## config.mk

```make
export PLATFORM = asap7
export DESIGN_NAME = uart_rx_controller
export DESIGN_NICKNAME = d
export VERILOG_FILES = /design/src/rtl/uart_rx_controller.sv
export SDC_FILE = /design/constraint.sdc
export NUM_CORES = 1
export LEC_CHECK = 0
export BUFFER_PORTS_ARGS = -buffer_cell BUFx4_ASAP7_75t_R
export CAP_MARGIN = 5
export CORE_ASPECT_RATIO = 0.5
export CORE_UTILIZATION = 50
export CORNER = BC
export DETAILED_ROUTE_END_ITERATION = 10
export PLACE_DENSITY = 0.71
export SKIP_CTS_REPAIR_TIMING = 1
export SYNTH_ARGS = -nofsm -noshare
export SYNTH_HDL_FRONTEND = slang
export SYNTH_SLANG_ARGS = --single-unit
```

## constraint.sdc

```tcl
# times in ps, capacitances in fF
create_clock -name clk -period 235 [get_ports clk]
set_clock_uncertainty 15 [all_clocks]
set_input_delay 70.5 -clock clk [delete_from_list [all_inputs] [get_ports clk]]
set_output_delay 70.5 -clock clk [all_outputs]
set_load 2 [all_outputs]
```

## src/rtl/uart_rx_controller.sv

```systemverilog
// uart_rx_controller: oversampled UART receiver.
// Qualifies the start bit, samples each bit mid-cell, checks the stop bit,
// and presents each character on a valid/ready handshake.
module uart_rx_controller #(
    parameter int unsigned OVERSAMPLE = 16,
    parameter int unsigned DATA_BITS  = 8
) (
    input  logic                 clk,
    input  logic                 rst_n,
    input  logic                 sample_tick,
    input  logic                 rx_in,
    input  logic                 rx_ready,
    output logic [DATA_BITS-1:0] rx_data,
    output logic                 rx_valid,
    output logic                 frame_err,
    output logic                 overrun,
    output logic                 busy
);

    localparam int unsigned CNT_W  = $clog2(OVERSAMPLE);
    localparam int unsigned BIDX_W = (DATA_BITS > 1) ? $clog2(DATA_BITS) : 1;

    localparam logic [CNT_W-1:0]  CNT_HALF  = CNT_W'(OVERSAMPLE / 2 - 1);
    localparam logic [CNT_W-1:0]  CNT_LAST  = CNT_W'(OVERSAMPLE - 1);
    localparam logic [BIDX_W-1:0] BIDX_LAST = BIDX_W'(DATA_BITS - 1);

    typedef enum logic [2:0] {
        ST_IDLE,
        ST_START,
        ST_DATA,
        ST_STOP,
        ST_WAIT_HIGH
    } state_t;

    // Synchronizer and registered state
    logic                 r_sync1;
    logic                 r_sync2;
    state_t               r_state;
    logic [CNT_W-1:0]     r_cnt;
    logic [BIDX_W-1:0]    r_bitidx;
    logic [DATA_BITS-1:0] r_shift;
    logic [DATA_BITS-1:0] r_data;
    logic                 r_valid;
    logic                 r_frame_err;
    logic                 r_overrun;
    logic                 r_busy;

    // Next-state values
    logic                 w_rx_s;
    state_t               w_state_next;
    logic [CNT_W-1:0]     w_cnt_next;
    logic [BIDX_W-1:0]    w_bitidx_next;
    logic [DATA_BITS-1:0] w_shift_next;
    logic [DATA_BITS-1:0] w_data_next;
    logic                 w_valid_next;
    logic                 w_frame_err_next;
    logic                 w_overrun_next;

    assign w_rx_s    = r_sync2;
    assign rx_data   = r_data;
    assign rx_valid  = r_valid;
    assign frame_err = r_frame_err;
    assign overrun   = r_overrun;
    assign busy      = r_busy;

    // Two-flop synchronizer on the asynchronous serial line; idles high
    always_ff @(posedge clk or negedge rst_n) begin
        if (!rst_n) begin
            r_sync1 <= 1'b1;
            r_sync2 <= 1'b1;
        end else begin
            r_sync1 <= rx_in;
            r_sync2 <= r_sync1;
        end
    end

    // State register
    always_ff @(posedge clk or negedge rst_n) begin
        if (!rst_n) begin
            r_state <= ST_IDLE;
        end else begin
            r_state <= w_state_next;
        end
    end

    // Next-state, bit timing, shifting and output handshake decisions
    always_comb begin
        w_state_next     = r_state;
        w_cnt_next       = r_cnt;
        w_bitidx_next    = r_bitidx;
        w_shift_next     = r_shift;
        w_data_next      = r_data;
        w_valid_next     = r_valid && !rx_ready;
        w_frame_err_next = 1'b0;
        w_overrun_next   = 1'b0;

        case (r_state)
            ST_IDLE: begin
                if (sample_tick && !w_rx_s) begin
                    w_state_next = ST_START;
                    w_cnt_next   = '0;
                end
            end

            ST_START: begin
                if (sample_tick) begin
                    if (r_cnt == CNT_HALF) begin
                        w_cnt_next = '0;
                        if (!w_rx_s) begin
                            w_state_next  = ST_DATA;
                            w_bitidx_next = '0;
                        end else begin
                            w_state_next = ST_IDLE;
                        end
                    end else begin
                        w_cnt_next = r_cnt + CNT_W'(1);
                    end
                end
            end

            ST_DATA: begin
                if (sample_tick) begin
                    if (r_cnt == CNT_LAST) begin
                        w_cnt_next   = '0;
                        w_shift_next = {w_rx_s, r_shift[DATA_BITS-1:1]};
                        if (r_bitidx == BIDX_LAST) begin
                            w_state_next = ST_STOP;
                        end else begin
                            w_bitidx_next = r_bitidx + BIDX_W'(1);
                        end
                    end else begin
                        w_cnt_next = r_cnt + CNT_W'(1);
                    end
                end
            end

            ST_STOP: begin
                if (sample_tick) begin
                    if (r_cnt == CNT_LAST) begin
                        w_cnt_next = '0;
                        if (w_rx_s) begin
                            w_state_next = ST_IDLE;
                            if (!r_valid || rx_ready) begin
                                w_data_next  = r_shift;
                                w_valid_next = 1'b1;
                            end else begin
                                w_overrun_next = 1'b1;
                            end
                        end else begin
                            w_state_next     = ST_WAIT_HIGH;
                            w_frame_err_next = 1'b1;
                        end
                    end else begin
                        w_cnt_next = r_cnt + CNT_W'(1);
                    end
                end
            end

            ST_WAIT_HIGH: begin
                // a held-low line must return high before a new start is accepted
                if (sample_tick && w_rx_s) begin
                    w_state_next = ST_IDLE;
                end
            end

            default: begin
                w_state_next = ST_IDLE;
            end
        endcase
    end

    // Datapath and output registers
    always_ff @(posedge clk or negedge rst_n) begin
        if (!rst_n) begin
            r_cnt       <= '0;
            r_bitidx    <= '0;
            r_shift     <= '0;
            r_data      <= '0;
            r_valid     <= 1'b0;
            r_frame_err <= 1'b0;
            r_overrun   <= 1'b0;
            r_busy      <= 1'b0;
        end else begin
            r_cnt       <= w_cnt_next;
            r_bitidx    <= w_bitidx_next;
            r_shift     <= w_shift_next;
            r_data      <= w_data_next;
            r_valid     <= w_valid_next;
            r_frame_err <= w_frame_err_next;
            r_overrun   <= w_overrun_next;
            r_busy      <= (w_state_next != ST_IDLE);
        end
    end

endmodule

```

After elaboration in Yosys (flattened, before gate mapping). Cells that the tools add are included.

Flip-flop bits (word level): 32. Latch bits: 0. Bits in writable memories: 0. Memory bits (read-only): 0. Bits of input ports: 5. Output and inout port bits: 12. Logic and storage cells: 83. Memories: 0.

Add/sub/neg operators: 2. $mul: 0. Divide/modulo/power cells: 0. Magnitude comparators: 0. Equal/unequal tests: 15. Shifts and indexed selects: 0. Mux-type cells: 39. Bitwise gates (word level): 0. Reductions and logical operators: 16.

Operators by type and width (count): 3-bit 2-to-1 mux (16); 4-bit 2-to-1 mux (5); 3-bit case mux with 5 select lines (1); 1-bit 2-to-1 mux (14); 2-bit inequality test, second input constant (7); 4-bit case mux with 3 select lines (1); 7-bit AND reduction (1); 3-bit by 2-bit == test with 1-bit output, second input constant (2); 3-bit == test, second input constant (2); 3-bit case mux with 2 select lines (1); 3-bit nonzero test (2); 5-bit AND reduction (1); 4-bit by 1-bit adder with 4-bit output, second input constant (1); 4-bit by 3-bit == test with 1-bit output, second input constant (1); 4-bit == test, second input constant (1); 4-bit AND reduction (1); 3-bit by 1-bit adder with 3-bit output, second input constant (1); 3-bit by 1-bit == test with 1-bit output, second input constant (1); 1-bit logical AND (3); 1-bit logical NOT (3); 3-bit logical NOT (1); 3-bit AND reduction (1); 2-bit 2-to-1 mux (1); 2-bit by 1-bit inequality test with 1-bit output, second input constant (1); 3 further kinds (3).

Longest topological paths before layout. Gate-level depths: netlist (run 1).

Word-level depth: 7. Gate-level depth with buffers: 8. Gate-level depth less buffers: 5.

Least setup slack after synthesis (run 1). No wires, ideal clock.

Path type: input to register. From: in sample_tick. To: reg r_shift[1]. Library setup time: 15.1 ps. Data arrival time: 177.6 ps. Required time: 204.9 ps. Slack: 27.3 ps. Stages: 6. Buffers on the path: 2. Path through: BUFx3 -> INVx1 -> OR4x1 -> BUFx2 -> AND2x2 -> AOI21x1.

Cells in the longest elaborated chain, start to end: 1.

RTL lines: start, declared (line 10) `input logic sample_tick,`; 3-bit AND reduction (no source line); end signal, assigned (line 186) `r_shift <= w_shift_next;`; end, declared (line 41) `logic [DATA_BITS-1:0] r_shift;`.

Every way passes these cells. A chain may end at the register's enable or synchronous reset.

Worst setup path after layout (run 1).
From: reg r_cnt[1]. To: reg r_data[0] (netlist: rx_data[0]).

Cells in the longest elaborated chain, start to end: 2.

RTL lines: start, declared (line 39) `logic [CNT_W-1:0] r_cnt;`; start signal, assigned (line 184) `r_cnt <= w_cnt_next;`; 4-bit == test (line 139) `if (r_cnt == CNT_LAST) begin`; 5-bit AND reduction (no source line); end signal, assigned (line 187) `r_data <= w_data_next;`; end, declared (line 42) `logic [DATA_BITS-1:0] r_data;`.

Every way passes these cells.

==> impl_metrics.ini, run 1 <==
[drt]
antenna_left = 0
drt_iter0_drc = 23
drcViolationCount = 0
viasPerCell = 5.94
wl_um = 319
firstDrtPassIters = 3
vias = 1438
routedWlPerCell_um = 1.32

[power]
clockPowerShare_pct = 22.4
p_total_uw = 567
power.leakage_nw = 14.2
ir_drop_v = 0.00498
seqPwrFrac_pct = 42.6
switching_share_pct = 35.5
intPower_uw = 366
power_frac_comb_pct = 35.1
p_sw_uw = 201
powerDensity_nw_per_um2 = 20700

[hold_path]
holdPathEnd = r_sync2$_DFF_PN1_
whs_path_depth = 1
min_from = r_sync1$_DFF_PN1_
hold_class = reg -> reg

[cts]
numClockSinks = 32
cts_root_buf = BUFx2
cts_buffer_depth = 2
h-tree-depth = 2
cts_tree = done
numCtsBuffers = 5
insertion_delay_ps = 37
clk_pin_slew_ps = 22

[floorplan]
core_area_um2 = 43.9
die_w_um = 11.6
fp.dieH_um = 6.81
rows = 17
initial_core_util_pct = 52.7
io_pins = 17
dieArea_um2 = 79.1

[global_route]
grt_overflow = 0
grt_pass1_vias = 1407
grt_pass1_wl_um = 573
grt_max_degree = 33
grtUsageTotal_pct = 5.88

[sta]
tns_ps = 0
whs_ps = 16.3
finalWorstSetupSlack_ps = 14.7
worst_pin_slew_ps = 64.2
period_share_pct = 93.8
min_period_ps = 220
maxSlewHeadroom_pct = 80.0
grt_setup_unrepaired = no
fmax_mhz = 4540
setup_viol = 0
final_hold_viol_count = 0
drv_slew = 0

[final_layout]
drive_gt1_share_pct = 32.2
num_antenna_cells = 0
nets = 212
syn_to_final_growth_pct = 18.2
final_cells = 242

[logic_synthesis]
netlist_area_um2 = 23.1
yosysWarnings = 1
ys_ff_latch = 32
ys.flop_type = DFFASRHQNx1
async_flop_share_pct = 100
netlist_instances = 154
syn-mean-instance-area_um2 = 0.150
synth_area_leaders = DFFASRHQNx1 52%, OA21x2 5.3%, AOI21x1 5.0%
ys_types = 31
synth_top_cell_by_area = DFFASRHQNx1
synth_top_area_share_pct = 52.4
ys_seq_area_share_pct = 52.4

[critical_path]
cp-end-kind = register
critical_path_class = reg -> reg
required_ps = 245
critPathArrivalTime_ps = 231
slowest_delay_ps = 61
critical_path.cell_chain = NOR3x1, AND5x1, AND4x1, BUFx3, OA21x2
crit_start = r_cnt[1]$_DFFE_PN0P_
rr_worst_depth = 5
crit_cells = 5
reg2reg_to = rx_data[0]$_DFFE_PN0P_
reg2reg_from = r_cnt[1]$_DFFE_PN0P_
path_buf_inv = 1
critical_path.max_fanout = 16
r2r_slack_ps = 15
cp_top_family = simple AND/OR/NAND/NOR gates
crit_path_top_delay_cell = DFFASRHQNx1
cp-start-kind = register

[placement]
dp_cells = 234
io_buffers = 16
gp_congestion = 0.482
pre_cts_slack_ps = 19.1
hpwl_um = 239

[flow_run]
cap_violations = 0

[run_status]
status = finished clean
## synth_stat cells (all sizes together), types with 2 or more instances
library cell and n:
OA211 3, AO21 4, AND3 6, INV 25
AND4 4, OA21 12, AND5 2, AND2 13
OR3 6, NOR2 5, NAND2 12, OR4 3
DFFASRHQN 32, AOI21 10, BUF 7, OR2 3
## layout by cell type, fill, tap and decap left out, types with 6 or more instances in the layout
cell type    synthesis  final
BUFx3                1      6
AOI21x1             10     10
OA21x2              12     12
BUFx4                0     16
TIEHIx1              1     32
AND2x2              13     13
DFFASRHQNx1         32     32
NAND2x1             12     12
INVx1               24     24
BUFx2                2      6
## per-layer routing
metal / global-route usage (%) / wire (µm) / vias up
M7: 0 / 0 / -
M2: 12.1 / 132 / 790
M4: 2.77 / 26 / 16
M1: - / - / 577
M3: 11.4 / 147 / 55
M6: 0 / 0 / 0
M5: 2.73 / 12 / 0
## worst max path at each step
stage	slack, ps	to
6_report	15	rx_data[0]$_DFFE_PN0P_
5_1_grt	10	rx_data[0]$_DFFE_PN0P_
4_1_cts	16	rx_data[0]$_DFFE_PN0P_
3_5_place_dp	19	r_bitidx[2]$_DFFE_PN0P_
3_3_place_gp	21	r_bitidx[2]$_DFFE_PN0P_
2_1_floorplan	27	r_shift[1]$_DFFE_PN0P_
## power groups by stage
stage	combinational (mW)	sequential, mW	clock [mW]
6_report	0.199	0.241	0.127
3_3_place_gp	0.198	0.246	0
5_1_grt	0.208	0.245	0.135
4_1_cts	0.200	0.242	0.129
2_1_floorplan	0.158	0.249	0
3_5_place_dp	0.199	0.247	0
## layout make-up
cell class	count	area, µm²
multi-input cells	89	8.86
well taps	34	0.991
inverters	25	1.11
repair buffers	22	2.16
clock buffers	7	0.612
tie cells	32	1.40
flip-flops and latches	32	12.1
fillers	244	16.5
clock inverters	1	0.0875
## cells by family after synthesis
logic type	Yosys count	synth area share [%]
and+or+nand+nor	55	22.0
AOI/OAI and AO/OA	34	16.3
DFF	32	52.4
buffers and inverters	32	9.07
other	1	0.189
## flip-flops by register name, indices dropped and copies added (netlist names)
signal,flops
r_shift,8
rx_data,8
r_cnt,4
r_bitidx,3
r_state,3
busy,1
frame_err,1
overrun,1
r_sync1,1
r_sync2,1
rx_valid,1
## metrics by stage
stage / cell area [µm²] / utilization (%)
5_1_grt: 27.4 / 62.3
3_3_place_gp: 26.7 / 60.8
2_1_floorplan: 24.5 / -
6_report: 27.4 / 62.3
4_1_cts: 27.4 / 62.3
3_5_place_dp: 26.7 / 60.8
Power figures use the tool's default switching activity.
==> run 2: changes to the inputs <==
--- a/config.mk
+++ b/config.mk
@@ -11,6 +11,7 @@
 export CORE_UTILIZATION = 50
 export CORNER = BC
 export DETAILED_ROUTE_END_ITERATION = 10
+export MAX_ROUTING_LAYER = M5
 export PLACE_DENSITY = 0.71
 export SKIP_CTS_REPAIR_TIMING = 1
 export SYNTH_ARGS = -nofsm -noshare
==> constraint.sdc (replaced) <==
# times in ps, capacitances in fF
create_clock -name clk -period 220 [get_ports clk]
set_clock_uncertainty 15 [all_clocks]
set_input_delay 66 -clock clk [delete_from_list [all_inputs] [get_ports clk]]
set_output_delay 66 -clock clk [all_outputs]
set_load 2 [all_outputs]
==> run 2 against run 1 <==
  * Critical path depth did not move
  * Power rose by 14%
  * Combinational power rose by 7%
  * Worst hold slack got worse by 2.4 ps
  * Utilization rose by 0.86 points
==> impl_metrics.ini, run 2 (synthesis results as in run 1) <==
[cts]
insertion_delay_ps = 38
cts_root_buf = BUFx2
numCtsBuffers = 5
h-tree-depth = 2
numClockSinks = 32
cts_buffer_depth = 2
clk_pin_slew_ps = 24
cts_tree = done

[floorplan]
initial_core_util_pct = 52.7
core_area_um2 = 43.9
fp.dieH_um = 6.81
rows = 17
dieArea_um2 = 79.1
die_w_um = 11.6
io_pins = 17

[final_layout]
syn_to_final_growth_pct = 19.9
num_antenna_cells = 0
design_area_um2 = 27.7
nets = 213
final_cell_mix = 32 x DFFASRHQNx1, 32 x TIEHIx1, 24 x INVx1
drive_gt1_share_pct = 32.5
finish.utilization_pct = 63.2

[power]
powerDensity_nw_per_um2 = 23400
ir_drop_v = 0.00658
power.leakage_nw = 14.6

[drt]
vias = 1446
wl_um = 341
drcViolationCount = 0
antenna_left = 0
drt_iter0_drc = 52
viasPerCell = 5.95
firstDrtPassIters = 2
routedWlPerCell_um = 1.40

[critical_path]
cp-start-kind = register
critical_path.max_fanout = 16
required_ps = 230
crit_start = r_cnt[1]$_DFFE_PN0P_
reg2reg_from = r_cnt[1]$_DFFE_PN0P_
cp-end-kind = register
critPathArrivalTime_ps = 223
critical_path_class = reg -> reg

[global_route]
grt_most_used_layer = M2
grtUsageTotal_pct = 7.99
grt_pass1_vias = 1364
grt_pass1_wl_um = 601
grt_use_m3_pct = 11.7
use_m2_pct = 14.1
grt_use_m4_pct = 2.47
grt_max_degree = 33
grt_overflow = 0

[sta]
drv_slew = 0
tns_ps = 0
worst_pin_slew_ps = 59.8
min_period_ps = 212
maxSlewHeadroom_pct = 81.3
fmax_mhz = 4710
period_share_pct = 96.5
setup_viol = 0
final_hold_viol_count = 0
grt_setup_unrepaired = no

[placement]
placement.cell_area_um2 = 26.8
gp_congestion = 0.521
io_buffers = 16
hpwl_um = 258

[flow_run]
cap_violations = 0

[hold_path]
hold_class = in -> reg
min_from = rx_in

[run_status]
status = finished clean
-- run 2: cell count changes in the layout (fill, tap and decap cells not counted), sizes merged --
cell,before,now
BUF,29,30
-- run 2: critical path: stages (launching register included) --
cell,delay [ps]
DFFASRHQNx1,61
NOR3x1,20
AND5x1,36
AND4x1,27
BUFx6f,19
OA21x2,18
-- run 2: per-stage QoR --
| step | hold slack [ps] | cells | worst slack, ps | total power [mW] |
|---|---|---|---|---|
| floorplan | 15.8 | 185 | 12.5 | 0.434 |
| global placement | 16.6 | 235 | 15.2 | 0.477 |
| detailed placement | 17.2 | 235 | 11.7 | 0.478 |
| CTS | 13.6 | 243 | 8.73 | 0.651 |
| global route | 12.0 | 243 | 2.29 | 0.673 |
| finish | 13.9 | 243 | 7.71 | 0.649 |
-- run 2: cell type report --
cell class | count | area [µm²]
flip-flops and latches | 32 | 12.1
repair buffers | 23 | 2.30
inverters | 25 | 1.11
clock buffers | 7 | 0.831
clock inverters | 1 | 0.102
fillers | 238 | 16.1
well taps | 34 | 0.991
tie cells | 32 | 1.40
multi-input cells | 89 | 8.86
-- run 2: path summary, 6_finish.rpt --
path	end	cells past startpoint	slack, ps
hold / removal	r_sync1$_DFF_PN1_	1	14
setup / recovery	rx_data[7]$_DFFE_PN0P_	5	8
max in group asynchronous	r_sync2$_DFF_PN1_	1	142
setup reg to reg	rx_data[7]$_DFFE_PN0P_	5	8
min in group asynchronous	r_cnt[0]$_DFFE_PN0P_	1	19
hold reg to reg	r_sync2$_DFF_PN1_	1	17
-- run 2: per-layer routing --
metal  vias up  wire length, µm
M1         579                -
M2         797              147
M3          57              159
M4          13               24
M5           0                9
M6           0                0
M7           -                0
-- run 2: where the power goes --
group	internal (mW)	switching [mW]
sequential	0.221	0.0376
clock	0.0957	0.0810
combinational	0.111	0.103
total	0.427	0.221
==> run 3: changes to the inputs <==
==> constraint.sdc (replaced) <==
# times in ps, capacitances in fF
create_clock -name clk -period 220 [get_ports clk]
set_clock_uncertainty 15 [all_clocks]
set_input_delay 0 -clock clk [delete_from_list [all_inputs] [get_ports clk]]
set_output_delay 0 -clock clk [all_outputs]
set_load 2 [all_outputs]
==> run 3 against run 2 <==
  * The flow now finishes with violations (hold timing)
  * Non-clock buffer count rose by 14
  * Sequential share of layout area down 1.2 points
  * Wire length increased by 0.88%
  * Sequential power is 2% lower
  * First-iteration DRC count shrank 17%
  * Critical endpoint is now busy$_DFF_PN0_
  * Utilization grew 1.8 points
==> impl_metrics.ini, run 3 (synthesis results as in run 1) <==
[drt]
firstDrtPassIters = 2
wl_um = 344
drcViolationCount = 0
vias = 1534
drt_iter0_drc = 43
dr_wl_m4_um = 34
wl_m3_um = 156
antenna_left = 0
routedWlPerCell_um = 1.34
viasPerCell = 5.97
wirelength_m2_um = 140

[final_layout]
n_fill_cell = 226
final_cells = 257
design_area_um2 = 28.5
num_antenna_cells = 0
drive_gt1_share_pct = 36.8
nets = 227
syn_to_final_growth_pct = 23.2
final_cell_mix = 32 x DFFASRHQNx1, 32 x TIEHIx1, 24 x INVx1

[global_route]
grtUsageTotal_pct = 7.65
grt_overflow = 0
grt_max_degree = 33
grt_pass1_vias = 1307
grt_pass1_wl_um = 575

[sta]
final_hold_viol_count = 2
grt_setup_unrepaired = no
drv_slew = 0
period_share_pct = 94.0
min_period_ps = 207
whs_ps = -1.03
setup_viol = 0
tns_ps = 0
fmax_mhz = 4840
maxSlewHeadroom_pct = 66.8
worst_pin_slew_ps = 106

[floorplan]
rows = 17
fp.dieH_um = 6.81
initial_core_util_pct = 52.7
core_area_um2 = 43.9
io_pins = 17
die_w_um = 11.6
dieArea_um2 = 79.1

[placement]
placement.cell_area_um2 = 26.7
dp_cells = 234
hpwl_um = 244
io_buffers = 16
gp_congestion = 0.522

[cts]
cts_buffer_depth = 2
numClockSinks = 32
cts_root_buf = BUFx2
clk_pin_slew_ps = 23
insertion_delay_ps = 37
h-tree-depth = 2
cts_tree = done
numCtsBuffers = 5

[critical_path]
cp-start-kind = register
cp_top_family = simple AND/OR/NAND/NOR gates
slowest_delay_ps = 51
path_buf_inv = 1
critical_path_class = reg -> reg
critical_path.max_fanout = 4
critical_path.cell_chain = BUFx3, OR3x1, OR3x1, OA211x2, OR3x2, OR3x2
r2r_slack_ps = 13
cp-end-kind = register
crit_path_top_delay_cell = DFFASRHQNx1
required_ps = 239
critPathArrivalTime_ps = 226

[hold_path]
hold_class = in -> async

[power]
p_total_uw = 618
powerDensity_nw_per_um2 = 21700
power.leakage_nw = 15.0
ir_drop_v = 0.00571

[flow_run]
cap_violations = 0

[run_status]
violations = hold timing
status = complete, but fails checks
## run 3: cell count changes in the layout (fill, tap and decap cells not counted), sizes merged
cell,change
BUF,+14
## run 3: cell type report
cell class                 instances  area [µm²]  area share (%)
clock inverter                     1      0.0875           0.307
multi-input combinational         89        8.86            31.1
clock buffer                       7       0.612            2.15
sequential                        32        12.1            42.6
tap                               34       0.991            3.48
timing repair buffer              37        3.31            11.6
inverter                          25        1.11            3.89
tie                               32        1.40            4.91
## run 3: worst register-to-register path, stage delays in order (launching register included)
cell	delay [ps]
DFFASRHQNx1	51
BUFx3	21
OR3x1	23
OR3x1	20
OA211x2	25
OR3x2	25
OR3x2	23
## run 3: stage by stage
stage	util, %	worst slack [ps]
finish	65.0	13.2
CTS	62.5	13.9
floorplan	-	12.5
global route	65.0	8.21
detailed placement	60.9	16.6
global placement	60.9	16.0
## run 3: path summary, 6_finish.rpt
kind | startpoint | endpoint | cells past startpoint
hold / removal | rst_n | r_state[2]$_DFF_PN0_ | 4
setup / recovery | r_cnt[1]$_DFFE_PN0P_ | busy$_DFF_PN0_ | 6
hold reg to reg | r_sync1$_DFF_PN1_ | r_sync2$_DFF_PN1_ | 1
max in group asynchronous | rst_n | r_sync1$_DFF_PN1_ | 4
setup reg to reg | r_cnt[1]$_DFFE_PN0P_ | busy$_DFF_PN0_ | 6
min in group clk | rx_ready | rx_valid$_DFF_PN0_ | 6
## run 3: power by group
| group | leakage [nW] | total (mW) | switching (mW) | internal, mW |
|---|---|---|---|---|
| logic | 10.9 | 0.226 | 0.108 | 0.118 |
| registers | 3.63 | 0.255 | 0.0341 | 0.221 |
| clock network | 0.478 | 0.137 | 0.0770 | 0.0595 |
## run 3: per-layer routing
metal	GRT usage (%)	vias to the layer above	part of all wire, %
M1	-	607	-
M2	13.4	836	41
M3	10.6	77	45
M4	2.72	14	9.9
M5	2.20	0	3.5
M6	-	0	0
M7	-	-	0
